This design was run with modified .lib files in place of the original ASAP7 PDK's. Gate delays, capacitances and power were changed (see the excerpt below), so these are not the results of the original ASAP7. The PDK's .lef, .gds and wire RC files are unchanged.

### src/rtl/id_ex_stage.sv
// ID/EX pipeline register feeding the 32-bit ALU.
// Captures decoded operands and control, decodes the 4-bit ALU select, resolves
// EX/MEM and MEM/WB forwarding on the registered sources, detects load-use hazards
// and inserts bubbles on flush, hazard or an idle decode slot.
// Ports:
//   clk_i, rst_i            clock, asynchronous active-high reset
//   id_*_i                  decode-stage instruction fields and control
//   stall_i, flush_i        external hold / squash requests
//   exm_*_i, mwb_*_i        downstream destination, write enable and result for forwarding
//   op1_o, op2_o, alu_sel_o final ALU operands and select
//   store_data_o            forwarded rt value for stores
//   ex_*_o                  registered EX-stage valid, destination and control
//   hazard_o                load-use stall request to IF/ID
module id_ex_stage #(
  parameter int unsigned W  = 32,
  parameter int unsigned RA = 5
) (
  input  logic          clk_i,
  input  logic          rst_i,
  input  logic          id_valid_i,
  input  logic [W-1:0]  id_rs_data_i,
  input  logic [W-1:0]  id_rt_data_i,
  input  logic [15:0]   id_imm_i,
  input  logic [RA-1:0] id_rs_i,
  input  logic [RA-1:0] id_rt_i,
  input  logic [RA-1:0] id_rd_i,
  input  logic [5:0]    id_funct_i,
  input  logic [2:0]    id_alu_op_i,
  input  logic          id_alu_src_i,
  input  logic          id_sign_ext_i,
  input  logic          id_reg_dst_i,
  input  logic          id_reg_write_i,
  input  logic          id_mem_read_i,
  input  logic          id_mem_write_i,
  input  logic          id_mem_to_reg_i,
  input  logic          stall_i,
  input  logic          flush_i,
  input  logic [RA-1:0] exm_dst_i,
  input  logic          exm_wr_i,
  input  logic [W-1:0]  exm_res_i,
  input  logic [RA-1:0] mwb_dst_i,
  input  logic          mwb_wr_i,
  input  logic [W-1:0]  mwb_res_i,
  output logic [W-1:0]  op1_o,
  output logic [W-1:0]  op2_o,
  output logic [3:0]    alu_sel_o,
  output logic [W-1:0]  store_data_o,
  output logic          ex_valid_o,
  output logic [RA-1:0] ex_dst_o,
  output logic          ex_reg_write_o,
  output logic          ex_mem_read_o,
  output logic          ex_mem_write_o,
  output logic          ex_mem_to_reg_o,
  output logic          hazard_o
);

  localparam logic [3:0] SelNop = 4'b1000;

  typedef struct packed {
    logic          valid;
    logic [RA-1:0] rs;
    logic [RA-1:0] rt;
    logic [RA-1:0] dst;
    logic [W-1:0]  rs_data;
    logic [W-1:0]  rt_data;
    logic [W-1:0]  imm;
    logic          alu_src;
    logic          reg_write;
    logic          mem_read;
    logic          mem_write;
    logic          mem_to_reg;
  } ex_t;

  // A bubble is ex_q == '0 together with sel_q == SelNop.
  ex_t        ex_q, ex_d;
  logic [3:0] sel_q, sel_d;

  logic [3:0]   dec_sel;
  logic         dec_ok;
  logic [W-1:0] imm_ext;
  logic [W-1:0] rs_fwd, rt_fwd;

  assign imm_ext = id_sign_ext_i ? {{(W-16){id_imm_i[15]}}, id_imm_i} : {{(W-16){1'b0}}, id_imm_i};

  // ALU select decode; an unrecognised R-type funct becomes a nop that never writes back.
  always_comb begin
    dec_sel = SelNop;
    dec_ok  = 1'b1;
    case (id_alu_op_i)
      3'b000: dec_sel = 4'b0010;
      3'b001: dec_sel = 4'b0110;
      3'b010: begin
        case (id_funct_i)
          6'h24:        dec_sel = 4'b0000;
          6'h25:        dec_sel = 4'b0001;
          6'h20, 6'h21: dec_sel = 4'b0010;
          6'h18:        dec_sel = 4'b0011;
          6'h1A:        dec_sel = 4'b0100;
          6'h26:        dec_sel = 4'b0101;
          6'h22, 6'h23: dec_sel = 4'b0110;
          6'h2A:        dec_sel = 4'b0111;
          default:      dec_ok  = 1'b0;
        endcase
      end
      3'b011: dec_sel = 4'b0000;
      3'b100: dec_sel = 4'b0001;
      3'b101: dec_sel = 4'b0101;
      3'b110: dec_sel = 4'b0111;
      default: dec_sel = SelNop;
    endcase
  end

  // Stores read rt in EX too, so an rt match matters even when OP2 is the immediate.
  assign hazard_o = ex_q.valid & ex_q.mem_read & id_valid_i & (ex_q.dst != '0) &
                    ((ex_q.dst == id_rs_i) |
                     ((ex_q.dst == id_rt_i) & (~id_alu_src_i | id_mem_write_i)));

  always_comb begin
    ex_d  = ex_q;
    sel_d = sel_q;
    if (flush_i || (!stall_i && (hazard_o || !id_valid_i))) begin
      ex_d  = '0;
      sel_d = SelNop;
    end else if (!stall_i) begin
      ex_d.valid      = 1'b1;
      ex_d.rs         = id_rs_i;
      ex_d.rt         = id_rt_i;
      ex_d.dst        = id_reg_dst_i ? id_rd_i : id_rt_i;
      ex_d.rs_data    = id_rs_data_i;
      ex_d.rt_data    = id_rt_data_i;
      ex_d.imm        = imm_ext;
      ex_d.alu_src    = id_alu_src_i;
      ex_d.reg_write  = id_reg_write_i & dec_ok;
      ex_d.mem_read   = id_mem_read_i;
      ex_d.mem_write  = id_mem_write_i;
      ex_d.mem_to_reg = id_mem_to_reg_i;
      sel_d           = dec_sel;
    end
  end

  always_ff @(posedge clk_i or posedge rst_i) begin
    if (rst_i) begin
      ex_q  <= '0;
      sel_q <= SelNop;
    end else begin
      ex_q  <= ex_d;
      sel_q <= sel_d;
    end
  end

  // EX/MEM is the younger producer, so it wins over MEM/WB; r0 is never forwarded.
  always_comb begin
    rs_fwd = ex_q.rs_data;
    if (exm_wr_i && (exm_dst_i != '0) && (exm_dst_i == ex_q.rs)) begin
      rs_fwd = exm_res_i;
    end else if (mwb_wr_i && (mwb_dst_i != '0) && (mwb_dst_i == ex_q.rs)) begin
      rs_fwd = mwb_res_i;
    end
    rt_fwd = ex_q.rt_data;
    if (exm_wr_i && (exm_dst_i != '0) && (exm_dst_i == ex_q.rt)) begin
      rt_fwd = exm_res_i;
    end else if (mwb_wr_i && (mwb_dst_i != '0) && (mwb_dst_i == ex_q.rt)) begin
      rt_fwd = mwb_res_i;
    end
  end

  // Bubbles present zero operands so the ALU zero flag is deterministic.
  assign op1_o           = ex_q.valid ? rs_fwd : '0;
  assign op2_o           = ex_q.valid ? (ex_q.alu_src ? ex_q.imm : rt_fwd) : '0;
  assign alu_sel_o       = sel_q;
  assign store_data_o    = rt_fwd;
  assign ex_valid_o      = ex_q.valid;
  assign ex_dst_o        = ex_q.dst;
  assign ex_reg_write_o  = ex_q.reg_write;
  assign ex_mem_read_o   = ex_q.mem_read;
  assign ex_mem_write_o  = ex_q.mem_write;
  assign ex_mem_to_reg_o = ex_q.mem_to_reg;

endmodule

### config.mk
export PLATFORM = asap7
export DESIGN_NAME = id_ex_stage
export DESIGN_NICKNAME = d
export VERILOG_FILES = /design/src/rtl/id_ex_stage.sv
export SDC_FILE = /design/constraint.sdc
export NUM_CORES = 1
export LEC_CHECK = 0
export ABC_AREA = 1
export BUFFER_PORTS_ARGS = -buffer_cell BUFx2_ASAP7_75t_R
export CORE_ASPECT_RATIO = 1.5
export CORE_MARGIN = 1
export CORE_UTILIZATION = 35
export CORNER = WC
export DETAILED_ROUTE_END_ITERATION = 7
export SYNTH_ARGS = -nofsm -noshare
export SYNTH_HDL_FRONTEND = slang
export SYNTH_SLANG_ARGS = --single-unit
export WC_NLDM_LIB_FILES = /design/modified/asap7sc7p5t_AO_RVT_SS_nldm_211120.lib /design/modified/asap7sc7p5t_INVBUF_RVT_SS_nldm_220122.lib /design/modified/asap7sc7p5t_OA_RVT_SS_nldm_211120.lib /design/modified/asap7sc7p5t_SIMPLE_RVT_SS_nldm_211120.lib /design/modified/asap7sc7p5t_SEQ_RVT_SS_nldm_220123.lib
### constraint.sdc
# times in ps, capacitances in fF
create_clock -name clk_i -period 1080 [get_ports clk_i]
set_clock_uncertainty 5 [all_clocks]
set_input_delay 162 -clock clk_i [delete_from_list [all_inputs] [get_ports clk_i]]
set_output_delay 162 -clock clk_i [all_outputs]
set_load 2 [all_outputs]
### asap7_excerpts/config.mk
# Some lines of asap7/config.mk
# The design's config.mk overrides what is set with ?=.
export DONT_USE_CELLS          = *x1p*_ASAP7* *xp*_ASAP7*
export DONT_USE_CELLS          += SDF* ICG*
export MIN_ROUTING_LAYER       ?= M2
export MIN_CLK_ROUTING_LAYER   ?= M4
export MAX_ROUTING_LAYER       ?= M7
### asap7_excerpts/tech.lef
# Some lines of asap7/lef/asap7_tech_1x_201209.lef
LAYER M1
  TYPE ROUTING ;
  DIRECTION VERTICAL ;
  PITCH 0.036 ;
  WIDTH 0.018 ;
END M1
LAYER M2
  TYPE ROUTING ;
  DIRECTION HORIZONTAL ;
  WIDTH 0.018 ;
  PITCH 0.045 0.036 ;
END M2
LAYER M3
  TYPE ROUTING ;
  DIRECTION VERTICAL ;
  PITCH 0.036 ;
  WIDTH 0.018 ;
END M3
LAYER M4
  TYPE ROUTING ;
  DIRECTION HORIZONTAL ;
  PITCH 0.048 ;
  WIDTH 0.024 ;
END M4
LAYER M5
  TYPE ROUTING ;
  DIRECTION VERTICAL ;
  PITCH 0.048 ;
  WIDTH 0.024 ;
END M5
LAYER M6
  TYPE ROUTING ;
  DIRECTION HORIZONTAL ;
  PITCH 0.064 ;
  WIDTH 0.032 ;
END M6
LAYER M7
  TYPE ROUTING ;
  DIRECTION VERTICAL ;
  PITCH 0.064 ;
  WIDTH 0.032 ;
  TYPE ROUTING ;
  DIRECTION VERTICAL ;
END M7
# Some lines of asap7/lef/asap7sc7p5t_28_R_1x_220121a.lef
SITE asap7sc7p5t
  CLASS CORE ;
  SIZE 0.054 BY 0.270 ;
END asap7sc7p5t
### asap7_excerpts/setRC.tcl
# Some lines of asap7/setRC.tcl
# Resistance in kohm and capacitance in fF, per um of wire. Final timing uses extracted values instead.
set_layer_rc -layer M2 -resistance 4.62311E-02 -capacitance 1.84542E-01
set_layer_rc -layer M3 -resistance 3.63251E-02 -capacitance 1.53955E-01
set_layer_rc -layer M4 -resistance 2.03083E-02 -capacitance 1.89434E-01
set_layer_rc -layer M5 -resistance 1.93005E-02 -capacitance 1.71593E-01
set_layer_rc -layer M6 -resistance 1.18619E-02 -capacitance 1.76146E-01
set_layer_rc -layer M7 -resistance 1.25311E-02 -capacitance 1.47030E-01
set_wire_rc -signal -resistance 3.23151E-02 -capacitance 1.73323E-01
set_wire_rc -clock -resistance 5.13971E-02 -capacitance 1.44549E-01
### asap7_excerpts/modified/cells.lib
/* Modified .lib (not the original ASAP7 values) */
/* Excerpt of the modified library that the flow read. Cells: for some kinds of gate, the type with
   the most total area after synthesis (run 1). It also covers part of the worst setup path after
   layout (run 1). Some of that path's arcs have their delay table, with only the index points near
   the path's slews and loads. Of an arc's conditions, only those that set its delay on the path are
   kept. The other tables are samples, cut to their first index points. All files have the units and
   conditions of the first. Other cells, attributes and tables are omitted. */
/* /design/modified/asap7sc7p5t_AO_RVT_SS_nldm_211120.lib (modified) */
library (asap7sc7p5t_AO_RVT_SS_nldm_211120) {
  delay_model : table_lookup;
  capacitive_load_unit (1,ff);
  leakage_power_unit : "1pW";
  time_unit : "1ps";
  voltage_unit : "1V";
  nom_voltage : 0.63;
  lu_table_template (delay_template_7x7_x1) {
    variable_1 : input_net_transition;
    variable_2 : total_output_net_capacitance;
  }
  cell (AO21x1_ASAP7_75t_R) {
    area : 0.08748;
    leakage_power () {
      value : 3015.63;
    }
    pin (Y) {
      direction : output;
      function : "(A1 * A2) + (B)";
      timing () {
        related_pin : "A1";
        timing_sense : positive_unate;
        timing_type : combinational;
        cell_rise (delay_template_7x7_x1) {
          index_1 ("5, 10");
          index_2 ("0.72, 1.44, 2.88");
          values ( \
            "46.6078, 56.5256, 74.7981", \
            "48.9928, 58.9165, 77.1864" \
          );
        }
      }
    }
    pin (A1) {
      direction : input;
      capacitance : 0.529941;
      rise_capacitance : 0.529941;
      fall_capacitance : 0.522272;
    }
    pin (A2) {
      direction : input;
      capacitance : 0.5441;
      rise_capacitance : 0.543854;
      fall_capacitance : 0.5441;
    }
    pin (B) {
      direction : input;
      capacitance : 0.545015;
      rise_capacitance : 0.541101;
      fall_capacitance : 0.545015;
    }
  }
}
/* /design/modified/asap7sc7p5t_INVBUF_RVT_SS_nldm_220122.lib (modified) */
library (asap7sc7p5t_INVBUF_RVT_SS_nldm_211120) {
  lu_table_template (delay_template_7x7_x1) {
    variable_1 : input_net_transition;
    variable_2 : total_output_net_capacitance;
  }
  power_lut_template (power_template_7x7_x1) {
    variable_1 : input_transition_time;
    variable_2 : total_output_net_capacitance;
  }
  cell (BUFx2_ASAP7_75t_R) {
    area : 0.0729;
    leakage_power () {
      value : 2772.27;
    }
    pin (Y) {
      direction : output;
      function : "A";
      timing () {
        related_pin : "A";
        timing_sense : positive_unate;
        timing_type : combinational;
        cell_fall (delay_template_7x7_x1) {
          index_1 ("20, 40, 80");
          index_2 ("1.44, 2.88");
          values ( \
            "48.1193, 54.9062", \
            "58.3842, 65.1824", \
            "74.5857, 81.8345" \
          );
        }
      }
    }
    pin (A) {
      direction : input;
      capacitance : 0.39507;
      rise_capacitance : 0.39507;
      fall_capacitance : 0.394973;
    }
  }
  cell (INVx1_ASAP7_75t_R) {
    area : 0.04374;
    leakage_power () {
      value : 1301.17;
    }
    pin (Y) {
      direction : output;
      function : "!A";
      internal_power () {
        related_pin : "A";
        rise_power (power_template_7x7_x1) {
          index_1 ("5, 10, 20");
          index_2 ("0.72, 1.44");
          values ( \
            "0.0862906, 0.0876226", \
            "0.0838238, 0.0857226", \
            "0.0809974, 0.0823101" \
          );
        }
      }
    }
    pin (A) {
      direction : input;
      capacitance : 0.393561;
      rise_capacitance : 0.393561;
      fall_capacitance : 0.393116;
    }
  }
  cell (INVx2_ASAP7_75t_R) {
    area : 0.05832;
    pin (Y) {
      direction : output;
      function : "!A";
      timing () {
        related_pin : "A";
        timing_sense : negative_unate;
        timing_type : combinational;
        cell_rise (delay_template_7x7_x1) {
          index_1 ("40, 80, 160, 320");
          index_2 ("1.44, 2.88");
          values ( \
            "29.8019, 40.6269", \
            "39.3702, 54.3672", \
            "51.5344, 71.9456", \
            "66.7037, 94.8862" \
          );
        }
        cell_fall (delay_template_7x7_x1) {
          index_1 ("40, 80");
          index_2 ("1.44, 2.88");
          values ( \
            "26.6562, 35.6189", \
            "35.9839, 48.7202" \
          );
        }
      }
    }
    pin (A) {
      direction : input;
      capacitance : 0.754365;
      rise_capacitance : 0.754365;
      fall_capacitance : 0.753202;
    }
  }
}
/* /design/modified/asap7sc7p5t_OA_RVT_SS_nldm_211120.lib (modified) */
library (asap7sc7p5t_OA_RVT_SS_nldm_211120) {
  lu_table_template (delay_template_7x7_x1) {
    variable_1 : input_net_transition;
    variable_2 : total_output_net_capacitance;
  }
  power_lut_template (power_template_7x7_x1) {
    variable_1 : input_transition_time;
    variable_2 : total_output_net_capacitance;
  }
  cell (OAI21x1_ASAP7_75t_R) {
    area : 0.11664;
    leakage_power () {
      value : 2787.45;
    }
    pin (Y) {
      direction : output;
      function : "(!A1 * !A2) + (!B)";
      timing () {
        related_pin : "B";
        timing_sense : negative_unate;
        timing_type : combinational;
        when : "(!A1 * A2)";
        cell_fall (delay_template_7x7_x1) {
          index_1 ("40, 80, 160, 320");
          index_2 ("0.72, 1.44");
          values ( \
            "22.5148, 27.1326", \
            "29.5582, 35.9815", \
            "39.353, 47.9109", \
            "53.0409, 64.4529" \
          );
        }
      }
      internal_power () {
        related_pin : "B";
        when : "(!A1 * A2)";
        rise_power (power_template_7x7_x1) {
          index_1 ("5, 10, 20");
          index_2 ("0.72, 1.44, 2.88");
          values ( \
            "0.182219, 0.184499, 0.1865", \
            "0.17898, 0.181255, 0.184481", \
            "0.174612, 0.177677, 0.179826" \
          );
        }
      }
    }
    pin (A1) {
      direction : input;
      capacitance : 0.750615;
      rise_capacitance : 0.750615;
      fall_capacitance : 0.74349;
    }
    pin (A2) {
      direction : input;
      capacitance : 0.638288;
      rise_capacitance : 0.638288;
      fall_capacitance : 0.636924;
    }
    pin (B) {
      direction : input;
      capacitance : 0.852319;
      rise_capacitance : 0.851647;
      fall_capacitance : 0.852319;
    }
  }
}
/* /design/modified/asap7sc7p5t_SIMPLE_RVT_SS_nldm_211120.lib (modified) */
library (asap7sc7p5t_SIMPLE_RVT_SS_nldm_211120) {
  lu_table_template (delay_template_7x7_x1) {
    variable_1 : input_net_transition;
    variable_2 : total_output_net_capacitance;
  }
  cell (AND3x1_ASAP7_75t_R) {
    area : 0.08748;
    leakage_power () {
      value : 1703.81;
    }
    pin (Y) {
      direction : output;
      function : "(A * B * C)";
      timing () {
        related_pin : "A";
        timing_sense : positive_unate;
        timing_type : combinational;
        cell_rise (delay_template_7x7_x1) {
          index_1 ("5, 10");
          index_2 ("0.72, 1.44");
          values ( \
            "49.5154, 58.523", \
            "51.3844, 60.3389" \
          );
        }
      }
    }
    pin (A) {
      direction : input;
      capacitance : 0.433448;
      rise_capacitance : 0.432166;
      fall_capacitance : 0.433448;
    }
    pin (B) {
      direction : input;
      capacitance : 0.403795;
      rise_capacitance : 0.403795;
      fall_capacitance : 0.396567;
    }
    pin (C) {
      direction : input;
      capacitance : 0.403171;
      rise_capacitance : 0.403171;
      fall_capacitance : 0.394547;
    }
  }
  cell (NAND2x2_ASAP7_75t_R) {
    area : 0.1458;
    pin (Y) {
      direction : output;
      function : "(!A) + (!B)";
      timing () {
        related_pin : "B";
        timing_sense : negative_unate;
        timing_type : combinational;
        cell_rise (delay_template_7x7_x1) {
          index_1 ("20, 40, 80");
          index_2 ("1.44, 2.88");
          values ( \
            "26.0284, 33.0691", \
            "34.2051, 43.4789", \
            "45.6138, 58.0675" \
          );
        }
      }
    }
    pin (A) {
      direction : input;
      capacitance : 1.71957;
      rise_capacitance : 1.71957;
      fall_capacitance : 1.66112;
    }
    pin (B) {
      direction : input;
      capacitance : 1.83451;
      rise_capacitance : 1.83451;
      fall_capacitance : 1.83229;
    }
  }
  cell (NAND3x1_ASAP7_75t_R) {
    area : 0.16038;
    leakage_power () {
      value : 2217.84;
    }
    pin (Y) {
      direction : output;
      function : "(!A) + (!B) + (!C)";
    }
    pin (A) {
      direction : input;
      capacitance : 1.15709;
      rise_capacitance : 1.15603;
      fall_capacitance : 1.15709;
    }
    pin (B) {
      direction : input;
      capacitance : 1.12427;
      rise_capacitance : 1.12427;
      fall_capacitance : 1.08217;
    }
    pin (C) {
      direction : input;
      capacitance : 1.07451;
      rise_capacitance : 1.07451;
      fall_capacitance : 1.02417;
    }
  }
  cell (NOR2x1_ASAP7_75t_R) {
    area : 0.08748;
    leakage_power () {
      value : 2353.4;
    }
    pin (Y) {
      direction : output;
      function : "(!A * !B)";
    }
    pin (A) {
      direction : input;
      capacitance : 0.855587;
      rise_capacitance : 0.830914;
      fall_capacitance : 0.855587;
    }
    pin (B) {
      direction : input;
      capacitance : 0.869645;
      rise_capacitance : 0.869645;
      fall_capacitance : 0.868077;
    }
  }
  cell (NOR3x2_ASAP7_75t_R) {
    area : 0.2916;
    pin (Y) {
      direction : output;
      function : "(!A * !B * !C)";
      timing () {
        related_pin : "B";
        timing_sense : negative_unate;
        timing_type : combinational;
        cell_fall (delay_template_7x7_x1) {
          index_1 ("40, 80");
          index_2 ("1.44, 2.88");
          values ( \
            "30.1007, 34.9691", \
            "41.0044, 47.8661" \
          );
        }
      }
    }
    pin (A) {
      direction : input;
      capacitance : 2.27813;
      rise_capacitance : 2.27813;
      fall_capacitance : 2.27105;
    }
    pin (B) {
      direction : input;
      capacitance : 2.21748;
      rise_capacitance : 2.15762;
      fall_capacitance : 2.21748;
    }
    pin (C) {
      direction : input;
      capacitance : 2.03859;
      rise_capacitance : 1.96061;
      fall_capacitance : 2.03859;
    }
  }
  cell (OR3x1_ASAP7_75t_R) {
    area : 0.08748;
    leakage_power () {
      value : 2391.46;
    }
    pin (Y) {
      direction : output;
      function : "(A) + (B) + (C)";
      timing () {
        related_pin : "A";
        timing_sense : positive_unate;
        timing_type : combinational;
        cell_rise (delay_template_7x7_x1) {
          index_1 ("5, 10");
          index_2 ("0.72, 1.44, 2.88");
          values ( \
            "21.3684, 26.7817, 37.1549", \
            "23.3056, 28.7456, 39.1676" \
          );
        }
      }
    }
    pin (A) {
      direction : input;
      capacitance : 0.417376;
      rise_capacitance : 0.417376;
      fall_capacitance : 0.416814;
    }
    pin (B) {
      direction : input;
      capacitance : 0.388286;
      rise_capacitance : 0.383275;
      fall_capacitance : 0.388286;
    }
    pin (C) {
      direction : input;
      capacitance : 0.388682;
      rise_capacitance : 0.381892;
      fall_capacitance : 0.388682;
    }
  }
  cell (TIEHIx1_ASAP7_75t_R) {
    area : 0.04374;
    leakage_power () {
      value : 1.74921;
    }
    pin (H) {
      direction : output;
      function : "1";
    }
  }
  cell (XNOR2x2_ASAP7_75t_R) {
    area : 0.16038;
    leakage_power () {
      value : 5805.53;
    }
    pin (Y) {
      direction : output;
      function : "(A * B) + (!A * !B)";
      timing () {
        related_pin : "A";
        timing_sense : positive_unate;
        timing_type : combinational;
        when : "B";
        cell_rise (delay_template_7x7_x1) {
          index_1 ("5, 10");
          index_2 ("1.44, 2.88, 5.76");
          values ( \
            "39.6379, 46.953, 59.5924", \
            "41.2829, 48.6006, 61.2412" \
          );
        }
      }
    }
    pin (A) {
      direction : input;
      capacitance : 0.640556;
      rise_capacitance : 0.639978;
      fall_capacitance : 0.640556;
    }
    pin (B) {
      direction : input;
      capacitance : 0.609742;
      rise_capacitance : 0.609742;
      fall_capacitance : 0.54929;
    }
  }
}
/* /design/modified/asap7sc7p5t_SEQ_RVT_SS_nldm_220123.lib (modified) */
library (asap7sc7p5t_SEQ_RVT_SS_nldm_220123) {
  lu_table_template (delay_template_7x7) {
    variable_1 : input_net_transition;
    variable_2 : total_output_net_capacitance;
  }
  power_lut_template (passive_power_template_7x1) {
    variable_1 : input_transition_time;
  }
  cell (DFFASRHQNx1_ASAP7_75t_R) {
    area : 0.37908;
    leakage_power () {
      value : 5445.97;
    }
    pin (QN) {
      direction : output;
      function : "IQN";
      timing () {
        related_pin : "CLK";
        timing_sense : non_unate;
        timing_type : rising_edge;
        cell_fall (delay_template_7x7) {
          index_1 ("20, 40, 80");
          index_2 ("2.88, 5.76");
          values ( \
            "156.489, 185.869", \
            "166.376, 195.736", \
            "182.182, 211.571" \
          );
        }
      }
    }
    pin (CLK) {
      direction : input;
      capacitance : 0.312467;
      rise_capacitance : 0.312467;
      fall_capacitance : 0.312045;
      internal_power () {
        when : "(!D * !RESETN * !SETN * !QN)";
        rise_power (passive_power_template_7x1) {
          index_1 ("5, 10");
          values ( \
            "0.116747, 0.115883" \
          );
        }
      }
    }
    pin (D) {
      direction : input;
      capacitance : 0.380024;
      rise_capacitance : 0.380024;
      fall_capacitance : 0.375619;
    }
    pin (RESETN) {
      direction : input;
      capacitance : 0.506898;
      rise_capacitance : 0.506898;
      fall_capacitance : 0.504768;
    }
    pin (SETN) {
      direction : input;
      capacitance : 0.739015;
      rise_capacitance : 0.739015;
      fall_capacitance : 0.738648;
    }
    ff (IQN,IQNN) {
      clear : "!SETN";
      clocked_on : "CLK";
      next_state : "!D";
      preset : "!RESETN";
    }
  }
}
(results with the modified .lib)
-- Word level (Yosys, flattened, before mapping)
Index checks and enable logic that the tools add are counted.
- equal/unequal tests: 23
- mux-type cells: 17
- bitwise logic cells: 9
- reduce and logical (&&, ||, !) cells: 18
- operator list (kind ; count):
    $mux 32 ; 8
    $mux 117 ; 2
    $eq 6x6->1 const B ; 8
    $pmux 4 s8 ; 1
    $eq 5x5->1 ; 6
    $pmux 4 s7 ; 1
    $reduce_bool 5->1 ; 3
    $eq 6x5->1 const B ; 2
    $reduce_or 10->1 ; 1
    $eq 3x3->1 const B ; 3
    $mux 4 ; 2
    $logic_and 1x1->1 ; 7
    $and 1x1->1 ; 6
    $eq 3x2->1 const B ; 2
    $mux 5 ; 1
    $reduce_or 2->1 ; 2
    $eq 3x1->1 const B ; 1
    $logic_not 3->1 ; 1
    $logic_not 1->1 ; 2
    $logic_or 1x1->1 ; 2
    $mux 1 ; 2
    $ne 2x1->1 const B ; 1
    $or 1x1->1 ; 2
    $not 1->1 ; 1
- flip-flop bits (word level): 121
- bits of input ports: 192
- output and inout port bits: 111
- word-level logic and storage cells: 80

-- Depth between registers and ports, before layout
Gate-level depths: netlist (run 1).
- depth after elaboration: 9
- gate-level depth with buffers: 12
- depth with buffers taken out: 11

-- Worst setup path before layout (run 1)
Ideal clock, no wire load.
- kind: register -> output
- start: reg ex_q[108] (netlist bit)
- end: out op2_o[12]
- data arrival time: 618.2 ps
- required time: 913.0 ps
- slack: 294.8 ps
- cell stages (with the launch flop): 12
- path buffers: 1
- cells stage by stage: DFFASRHQNx1 > INVx2 > NOR2x1 > OAI21x1 > NOR3x2 > NAND2x2 > INVx4 > BUFx6f > NAND2x1 > OAI21x1 > OAI21x1 > INVx2
- longest elaborated chain between the ends: 6
- elaborated cells on any way between the ends: 8
- those cells by class: eq/ne (2); mux (4); reduce/logical (2)
- ends and longest elaborated chain (what ; line ; RTL):
    start: declaration ; 75 ; ex_t ex_q, ex_d;
    start signal: assignment ; 143 ; ex_q <= '0;
    start signal: assignment ; 146 ; ex_q <= ex_d;
    $eq 5x5->1 ; 162 ; end else if (mwb_wr_i && (mwb_dst_i != '0) && (mwb_dst_i == ex_q.rt)) begin
    $logic_and 1x1->1 ; 162 ;
    $mux 32 ; 162 ;
    $mux 32 (*) ; 160 ; if (exm_wr_i && (exm_dst_i != '0) && (exm_dst_i == ex_q.rt)) begin
    net store_data_o[12] ; 47 ; output logic [W-1:0] store_data_o,
    $mux 32 (*) (2 in series) ; 169 ; assign op2_o = ex_q.valid ? (ex_q.alu_src ? ex_q.imm : rt_fwd) : '0;
    end: declaration ; 45 ; output logic [W-1:0] op2_o,
The timed path passes the listed nets; every way through them passes the cells marked *.

-- Final worst setup path (run 1)
- start: reg ex_q[108] (netlist bit)
- end: out op2_o[12]
- longest elaborated chain between the ends: 6
- elaborated cells on any way between the ends: 8
- those cells by class: eq/ne (2); mux (4); reduce/logical (2)
- ends and longest elaborated chain (what ; line):
    $eq 5x5->1 ; 162
    $logic_and 1x1->1 ; 162
    $mux 32 ; 162
    $mux 32 (*) ; 160
    $mux 32 (*) (2 in series) ; 169
Mark *: on every way between the ends. The rest lies on a longest branch, timed or not.

-- Use of the excerpt's cells after synthesis (run 1)
- instances and area (cell ; count ; total area (sq um)):
    DFFASRHQNx1 ; 106 ; 40.182
    OAI21x1 ; 273 ; 31.843
    INVx1 ; 357 ; 15.615
    BUFx2 ; 58 ; 4.228
    XNOR2x2 ; 20 ; 3.208
    NOR2x1 ; 35 ; 3.062
    NAND3x1 ; 18 ; 2.887
    NAND2x2 ; 11 ; 1.604
    AO21x1 ; 16 ; 1.400
    INVx2 ; 20 ; 1.166
    OR3x1 ; 13 ; 1.137
    AND3x1 ; 6 ; 0.525
    NOR3x2 ; 1 ; 0.292
    TIEHIx1 ; 1 ; 0.044
    other types (15) ; 165 ; 21.491
    total ; 1100 ; 128.683

-- Slew, load and delay along the final worst setup path (run 1)
Loads are pin plus wire capacitance. Wire resistance can move a delay away from a plain table lookup.
- kind: register -> output
- clock arrival at the launching flip-flop: 119.5 ps
- arc by arc (cell ; timing arc ; edge in and out ; wire delay to the input (ps) ; input transition (ps) ; load (fF) ; arc delay (ps) ; output arrival (ps)):
    DFFASRHQNx1 ; CLK -> QN ; rise -> fall ; 0.0 ; 38.6 ; 3.68 ; 173.7 ; 293.3
    INVx2 ; A -> Y ; fall -> rise ; 0.2 ; 98.7 ; 1.88 ; 47.1 ; 340.6
    NOR2x1 ; B -> Y ; rise -> fall ; 0.1 ; 59.4 ; 0.97 ; 29.7 ; 370.3
    OAI21x1 ; A1 -> Y ; fall -> rise ; 0.1 ; 28.2 ; 2.47 ; 35.3 ; 405.7
    NOR3x2 ; B -> Y ; rise -> fall ; 0.3 ; 52.2 ; 2.83 ; 38.7 ; 444.6
    NAND2x2 ; B -> Y ; fall -> rise ; 0.2 ; 36.3 ; 2.57 ; 39.6 ; 484.4
    INVx4 ; A -> Y ; rise -> fall ; 0.2 ; 47.6 ; 41.01 ; 101.4 ; 586.0
    NAND2x1 ; B -> Y ; fall -> rise ; 14.9 ; 192.5 ; 1.04 ; 73.5 ; 674.4
    OAI21x1 ; B -> Y ; rise -> fall ; 0.1 ; 85.9 ; 1.19 ; 34.5 ; 709.0
    OAI21x1 ; A2 -> Y ; fall -> rise ; 0.1 ; 55.4 ; 0.80 ; 27.3 ; 736.4
    INVx2 ; A -> Y ; rise -> fall ; 0.1 ; 57.5 ; 0.41 ; 23.2 ; 759.6
    BUFx2 ; A -> Y ; fall -> fall ; 0.0 ; 23.5 ; 2.17 ; 53.3 ; 812.9
- data arrival time: 813.1 ps
- required time: 913.0 ps
- slack: 99.9 ps

(results with the modified .lib)
==> impl_metrics.json, run 1 <==
{
  "rows": 86,
  "die_w_um": 17.7,
  "vias": 10600,
  "arrival_ps": 813,
  "r2r_cells": 9,
  "fmax_ghz": 1.02,
  "status": "complete, no violations",
  "critical_path_class": "flip-flop to primary output",
  "endpoint": "op2_o[12]",
  "hold_path.class": "input port to flip-flop",
  "crit_required_ps": 913,
  "firstDrtPassIters": 4,
  "gp_congestion": 0.566,
  "p_per_area_nw_per_um2": 863,
  "grt.m4_usage_pct": 3.25,
  "r2r_start": "ex_dst_o[3]",
  "grt_pass1_vias": 9880,
  "grt_overflow_total": 0,
  "worst_setup_path_start_kind": "flip-flop",
  "cts_tree": "done",
  "utilization_pct": 44.3,
  "synth_cells": 1100,
  "grt_first_pass_wirelength_mm": 5.63,
  "setup_viol_count_final": 0,
  "grtUsagem2_pct": 21.7,
  "worst_pin_slew_ps": 262,
  "slew_headroom_pct": 18.0,
  "tns_ps": 0,
  "critPathCaptureType": "primary output",
  "yosysUniqueCellTypes": 29,
  "synth-seq-area-share_pct": 31.2,
  "clkTransAtPathRegs_ps": 40,
  "top_usage_layer": "M2",
  "synth_top_area_cell": "DFFASRHQNx1",
  "cts-root-buf": "BUFx8",
  "ios": 303,
  "start_util_pct": 35.5,
  "post_cts_hold_buffer_count": 0,
  "ir_worst_vdd_mv": 0.433,
  "n_antenna_cell": 0,
  "mostFrequentLayoutCell": "INVx1",
  "hpwl_mm": 2.93,
  "die_y_um": 25.5,
  "synth_top_area_share_pct": 31.2,
  "r2r_slack_ps": 364,
  "syn_area_sq_um": 129,
  "syn2layout_area_growth_pct": 24.7,
  "drt_iter0_markers": 107,
  "routed_wl_mm": 3.81,
  "cts_setup_buffers": 0,
  "placeableCoreArea_sq_um": 362,
  "worstSkewPairLatency_ps": 120,
  "avgSynthCellArea_sq_um": 0.117,
  "drc": 0,
  "grt.total_usage_pct": 10.2,
  "layout_common_cells": "INVx1, BUFx2, OAI21x1, DFFASRHQNx1, TIEHIx1",
  "dieArea_sq_um": 450,
  "post_route_cells_drive_above_1_share_pct": 28.2,
  "period_needed_ps": 980,
  "htree_levels": 3,
  "cts_made_buffers": 9,
  "maxCapViolations": 0,
  "grt_max_degree": 55,
  "synth.area.top_cells": "DFFASRHQNx1, OAI21x1, INVx1, OAI22x1, BUFx2",
  "cts_resized": 0,
  "period_share_pct": 90.7,
  "ys_ff_latch": 106,
  "path_max_fanout": 32,
  "cts.path.max_buffers": 2,
  "p_leak_nw": 2780,
  "r2r_end": "alu_sel_o[3]",
  "crit_start": "ex_q[108]",
  "rsz0062_at_grt": "false",
  "fillers": 2063,
  "ant_nets": 0,
  "regArea_sq_um": 40.2,
  "yosysWarnings": 1,
  "multiInputGateArea_sq_um": 65.6,
  "final_nets": 1657,
  "cts.sinks": 106,
  "io_buffers": 302,
  "hold_viol": 0,
  "maxSlewViolCount": 0,
  "routed_via_density": 6.43,
  "grtUsagem3_pct": 20.7,
  "wl_per_cell_um": 2.32
}
## where the power goes
part	internal [W]	switching, W	total (W)
clock	0.0000221	0.0000277	0.0000499
combinational	0.0000186	0.0000323	0.0000533
sequential	0.0000326	0.00000246	0.0000353
## synthesized netlist by cell type (all sizes together)
library cell and n:
NAND2 30, XOR2 4, AND2 3, OAI22 102
AND3 6, DFFASRHQN 106, OR2 4, BUF 74
OR3 13, INV 379, OR4 2, TIEHI 1
AND4 1, NAND3 18, XNOR2 20, NOR2 35
AO21 16, NOR3 6, OA21 7, OAI21 273
## critical path: stages (launching register included)
cell and delay, ps:
DFFASRHQNx1 174, INVx2 47, NOR2x1 30, OAI21x1 35, NOR3x2 39, NAND2x2 40, INVx4 101, NAND2x1 73
OAI21x1 35, OAI21x1 27, INVx2 23, BUFx2 53
## metal layers
metal	routed length [um]	vias to the layer above
M6	0	2
M4	367	173
M3	1870	615
M1	-	4021
M5	211	2
M7	5	-
M2	1350	5737
## cells by family after synthesis
| family | after synthesis | synth area share, % |
|---|---|---|
| other cells | 1 | 0.0340 |
| xor+xnor | 24 | 2.99 |
| buf+inv | 453 | 17.8 |
| flops | 106 | 31.2 |
| compound gates | 398 | 37.9 |
| simple gates | 118 | 10.0 |
## how the worst min path moves through the flow
stage | depth (start not counted) | endpoint | from | slack, ps
final | 3 | ex_reg_write_o | id_reg_write_i | 54
after global routing | 3 | ex_reg_write_o | id_reg_write_i | 43
after CTS | 3 | ex_reg_write_o | id_reg_write_i | 47
after detailed placement | 1 | ex_q[85] | ex_q[85] | 102
after global placement | 1 | ex_q[80] | ex_q[80] | 101
after floorplan | 1 | ex_reg_write_o | ex_reg_write_o | 99
## stage by stage
| step | instance area, sq um | total power [W] | instances | setup WS (ps) | hold WS [ps] |
|---|---|---|---|---|---|
| 2_1_floorplan | 133 | 0.0000719 | 1205 | 107 | 98.8 |
| 3_3_place_gp | 158 | 0.0000896 | 1626 | 212 | 101 |
| 3_5_place_dp | 158 | 0.0000899 | 1626 | 209 | 102 |
| 4_1_cts | 160 | 0.000141 | 1642 | 91.4 | 47.0 |
| 5_1_grt | 160 | 0.000147 | 1642 | 49.6 | 42.6 |
| 6_report | 160 | 0.000138 | 1642 | 99.9 | 54.0 |
## sequential cells by signal, indices dropped and copies added (netlist names)
name and count:
ex_dst_o 5, ex_mem_read_o 1, ex_mem_to_reg_o 1, ex_reg_write_o 1
ex_q 92, ex_valid_o 1, alu_sel_o 4, ex_mem_write_o 1
## final cells by class
cell class                 instances  share of cell area, %
inverter                         379                   10.6
tie                              106                   2.89
clock inverter                     5                  0.572
sequential                       106                   25.0
multi-input combinational        540                   40.9
clock buffer                      11                   1.24
tap                              172                   3.13
timing repair buffer             323                   15.6
Note: power is estimated with default switching activity, not from simulation.
==> run 2, diff against run 1 <==
Settings changed: CORE_UTILIZATION 35 to 44, PLACE_DENSITY from default to 0.71.
(results with the modified .lib)
==> run 2 against run 1 <==
  * Via count decreased by 0.19%
  * Utilization increased by 10 points
  * Combinational power decreased by 1%
  * Critical path type unchanged
  * Count of clock-buffer cells in the layout increased by 1
  * Final area decreased by 1.4%
==> impl_metrics.json, run 2 (synthesized netlist as in run 1, its figures left out) <==
{
  "worst_setup_path_start_kind": "flip-flop",
  "dieArea_sq_um": 366,
  "worstSkewPairLatency_ps": 146,
  "grt_pass1_vias": 9857,
  "ir_worst_vdd_mv": 0.541,
  "mostFrequentLayoutCell": "INVx1",
  "p_per_area_nw_per_um2": 804,
  "setup_viol_count_final": 0,
  "cts_made_buffers": 9,
  "route.m3.wl_mm": 1.75,
  "routed_via_density": 6.50,
  "cts_resized": 0,
  "grtUsagem2_pct": 24.4,
  "hold_viol": 0,
  "die_w_um": 16.0,
  "rows": 77,
  "multiInputGateArea_sq_um": 65.6,
  "period_share_pct": 94.6,
  "drc": 0,
  "grt_max_degree": 65,
  "utilization_pct": 54.6,
  "final_nets": 1654,
  "dp.cells": 1605,
  "maxCapViolations": 0,
  "wl_per_cell_um": 2.17,
  "ant_nets": 0,
  "maxSlewViolCount": 0,
  "worst_pin_slew_ps": 296,
  "die_y_um": 22.9,
  "worstHoldStart": "id_reg_write_i",
  "p_leak_nw": 2730,
  "cts.sinks": 106,
  "top_usage_layer": "M2",
  "post_route_cells_drive_above_1_share_pct": 27.9,
  "holdWs_ps": 26.6,
  "cts_setup_buffers": 0,
  "hold_path.class": "input port to flip-flop",
  "cts.path.max_buffers": 2,
  "placeableCoreArea_sq_um": 290,
  "io_buffers": 302,
  "m4_length_um": 327,
  "layout_common_cells": "INVx1, BUFx2, OAI21x1, DFFASRHQNx1, TIEHIx1",
  "routed_wl_mm": 3.51,
  "hpwl_mm": 2.73,
  "gp_congestion": 0.573,
  "start_util_pct": 44.4,
  "largest_register_ffs": 92,
  "finish.instance_area_sq_um": 158,
  "rsz0062_at_grt": "false",
  "crit_required_ps": 913,
  "largest-register": "ex_q",
  "critical_path_class": "flip-flop to primary output",
  "drt_iter0_markers": 143,
  "grt.m4_usage_pct": 3.20,
  "m2_length_mm": 1.23,
  "grtUsagem3_pct": 24.2,
  "fmax_ghz": 0.979,
  "fin_cells": 1620,
  "grt_overflow_total": 0,
  "crit_start": "ex_q[115]",
  "arrival_ps": 855,
  "clkTransAtPathRegs_ps": 55,
  "ios": 303,
  "period_needed_ps": 1022,
  "cts-root-buf": "BUFx4",
  "syn2layout_area_growth_pct": 23.0,
  "critPathCaptureType": "primary output",
  "cts_tree": "done",
  "status": "complete, no violations",
  "grt.total_usage_pct": 11.6,
  "n_antenna_cell": 0,
  "regArea_sq_um": 40.2,
  "path_max_fanout": 21,
  "grt_first_pass_wirelength_mm": 5.39,
  "tns_ps": 0,
  "htree_levels": 3,
  "slew_headroom_pct": 7.38,
  "place_area_sq_um": 157,
  "r2r_start": "ex_valid_o",
  "vias": 10500,
  "post_cts_hold_buffer_count": 0,
  "fillers": 1705,
  "firstDrtPassIters": 2
}
[run 2: cell types whose count changed in the layout (fill, tap and decap cells not counted), sizes merged]
cell     before  now
BUF         334  332
CKINVDC       2    0
[run 2: path summary, 6_finish.rpt]
kind | endpoint | slack [ps] | depth (start not counted)
max | op1_o[15] | 58 | 9
min | ex_reg_write_o | 27 | 3
max in group asynchronous | alu_sel_o[3] | 745 | 4
min reg2reg | ex_q[71] | 102 | 1
min in group asynchronous | ex_q[46] | 51 | 3
max reg2reg | alu_sel_o[3] | 307 | 9
[run 2: layer usage]
layer | up-vias | part of all wire (%)
M1 | 4014 | -
M2 | 5662 | 35
M3 | 677 | 50
M4 | 177 | 9.3
M5 | 0 | 5.8
M6 | 0 | 0
M7 | - | 0
[run 2: power by group]
part | internal [W] | switching (W) | total, W
clock | 0.0000145 | 0.0000246 | 0.0000392
sequential | 0.0000326 | 0.00000250 | 0.0000353
combinational | 0.0000184 | 0.0000318 | 0.0000527
total | 0.0000655 | 0.0000589 | 0.000127
[run 2: metrics by stage]
stage / total power, W / setup slack (ps)
floorplan: 0.0000719 / 107
global placement: 0.0000887 / 191
detailed placement: 0.0000892 / 187
CTS: 0.000128 / 50.9
global route: 0.000134 / 11.2
finish: 0.000127 / 58.4
[run 2: cell type report]
cell class	instances	area share, %
multi-input cells	540	41.4
well taps	154	2.84
clock inverters	3	0.111
inverters	379	10.8
tie cells	106	2.93
flip-flops and latches	106	25.4
repair buffers	320	15.6
clock buffers	12	0.931
[run 2: critical path: stages, from the launching register on]
cell         delay, ps
DFFASRHQNx1        164
XNOR2x2             85
OR3x1               60
OR3x1              123
BUFx6f             108
OAI21x1             30
OAI21x1             28
OAI21x1             20
INVx1               30
BUFx2               57
==> run 3, diff against run 2 <==
Settings changed: MAX_ROUTING_LAYER from default to M5, PLACE_DENSITY 0.71 to 0.76.
(results with the modified .lib)
==> run 3 against run 2 <==
  * Final area rose by 0.43%
  * Worst setup slack improved by 13 ps
  * Count of clock-buffer cells in the layout rose by 1
  * Sequential power barely moved
  * Critical path depth rose by 2
  * Via count fell by 2.0%
  * Sequential share of layout area fell by 0.11 points
  * Die area did not move
  * Critical endpoint is now op2_o[15]
==> impl_metrics.json, run 3 (synthesized netlist as in run 1, its figures left out) <==
{
  "rsz0062_at_grt": "false",
  "die_y_um": 22.9,
  "drc": 0,
  "arrival_ps": 842,
  "wl_per_cell_um": 2.08,
  "hpwl_mm": 2.68,
  "final_nets": 1656,
  "ir_worst_vdd_mv": 0.489,
  "worstSkewPairLatency_ps": 147,
  "fillers": 1602,
  "period_needed_ps": 1009,
  "setup_viol_count_final": 0,
  "grt_first_pass_wirelength_mm": 5.30,
  "gp_congestion": 0.644,
  "fin_cells": 1623,
  "regArea_sq_um": 40.2,
  "crit_required_ps": 913,
  "post-place-ws_ps": 194,
  "vias": 10300,
  "start_util_pct": 44.4,
  "firstDrtPassIters": 4,
  "path_cells": "INVx2 -> NOR2x1 -> OAI21x1 -> NOR3x2 -> NAND2x2 -> INVx5 -> NAND2x1 -> OAI21x1 -> OAI21x1 -> INVx2 -> BUFx2",
  "n_antenna_cell": 0,
  "slowest_delay_ps": 182,
  "largest-register": "ex_q",
  "grt_pass1_vias": 9842,
  "hold_viol": 0,
  "layout_common_cells": "INVx1, BUFx2, OAI21x1, DFFASRHQNx1, TIEHIx1",
  "io_buffers": 302,
  "rows": 77,
  "status": "complete, no violations",
  "path_buf_inv": 4,
  "fmax_ghz": 0.991,
  "p_per_area_nw_per_um2": 824,
  "cts-root-buf": "BUFx4",
  "slew_headroom_pct": 15.3,
  "dp.cells": 1607,
  "multiInputGateArea_sq_um": 65.6,
  "tns_ps": 0,
  "worst_pin_slew_ps": 271,
  "htree_levels": 3,
  "hold_path.class": "input port to flip-flop",
  "maxCapViolations": 0,
  "dieArea_sq_um": 366,
  "ant_nets": 0,
  "path_max_fanout": 32,
  "clkTransAtPathRegs_ps": 53,
  "cts.sinks": 106,
  "cts_setup_buffers": 0,
  "routed_via_density": 6.36,
  "mostFrequentLayoutCell": "INVx1",
  "worst_setup_path_start_kind": "flip-flop",
  "crit_top_cell": "OAI21x1",
  "slowest_stage": "DFFASRHQNx1",
  "period_share_pct": 93.4,
  "path_delay_family": "buffers and inverters",
  "cts.path.max_buffers": 2,
  "drt_iter0_markers": 106,
  "post_route_cells_drive_above_1_share_pct": 28.2,
  "routed_wl_mm": 3.38,
  "placeableCoreArea_sq_um": 290,
  "syn2layout_area_growth_pct": 23.5,
  "die_w_um": 16.0,
  "critPathCaptureType": "primary output",
  "ios": 303,
  "cts_tree": "done",
  "grt_max_degree": 66,
  "cts_made_buffers": 9,
  "grt_overflow_total": 0,
  "largest_register_ffs": 92,
  "p_leak_nw": 2760,
  "critical_path_class": "flip-flop to primary output",
  "layout_setup_ws_ps": 71.0,
  "grt.total_usage_pct": 14.8,
  "maxSlewViolCount": 0
}
-- run 3: cell count changes in the layout (fill, tap and decap cells not counted) --
cell / before / now
INVx6: 0 / 1
INVx1: 355 / 353
BUFx10: 1 / 3
BUFx6f: 18 / 20
BUFx8: 2 / 1
INVx5: 1 / 4
INVx4: 2 / 0
-- run 3: worst paths after layout --
kind | slack, ps | cells after the start | start | end
max | 71 | 11 | ex_q[108] | op2_o[15]
max in group asynchronous | 817 | 4 | rst_i | ex_q[83]
min reg2reg | 101 | 1 | ex_q[77] | ex_q[77]
min | 27 | 3 | id_reg_write_i | ex_reg_write_o
min in group asynchronous | 52 | 3 | rst_i | ex_q[108]
max reg2reg | 342 | 9 | ex_dst_o[3] | ex_q[75]
-- run 3: cell type report --
class | count | area share (%)
tie cells | 106 | 2.92
inverters | 379 | 10.8
clock inverters | 3 | 0.202
well taps | 154 | 2.83
multi-input cells | 540 | 41.3
flip-flops and latches | 106 | 25.3
repair buffers | 322 | 15.7
clock buffers | 13 | 1.07
-- run 3: tightest hold or removal path: cells and delay by family --
family | cells | cell delay (ps)
AOI/OAI and AO/OA | 2 | 23
buffers and inverters | 1 | 35
-- run 3: power breakdown --
part | total (W) | internal (W) | switching [W] | leakage, nW
clock | 0.0000431 | 0.0000180 | 0.0000250 | 55.8
sequential | 0.0000353 | 0.0000326 | 0.00000244 | 277
combinational | 0.0000526 | 0.0000185 | 0.0000316 | 2430
total | 0.000131 | 0.0000690 | 0.0000591 | 2760
-- run 3: repair_timing --
item / in CTS / in global routing
gates resized for setup: 0 / 1
hold buffers: 0 / 0
endpoints found under the setup margin: 0 / 1
-- run 3: routing by layer --
layer  GRT usage (%)  vias to the layer above  wire (um)
M1                 -                     4019          -
M2              24.4                     5448       1190
M3              22.9                      675       1650
M4              2.98                      181        302
M5              5.34                        0        232
M6                 -                        0          0
M7                 -                        -          0
-- run 3: through the flow --
| stage | hold WS, ps | total power (W) | instance area, sq um | util [%] |
|---|---|---|---|---|
| 2_1_floorplan | 98.8 | 0.0000719 | 133 | - |
| 3_3_place_gp | 102 | 0.0000885 | 157 | 54.2 |
| 3_5_place_dp | 102 | 0.0000889 | 157 | 54.2 |
| 4_1_cts | 16.0 | 0.000132 | 159 | 54.9 |
| 5_1_grt | 8.78 | 0.000139 | 159 | 54.9 |
| 6_report | 26.8 | 0.000131 | 159 | 54.9 |
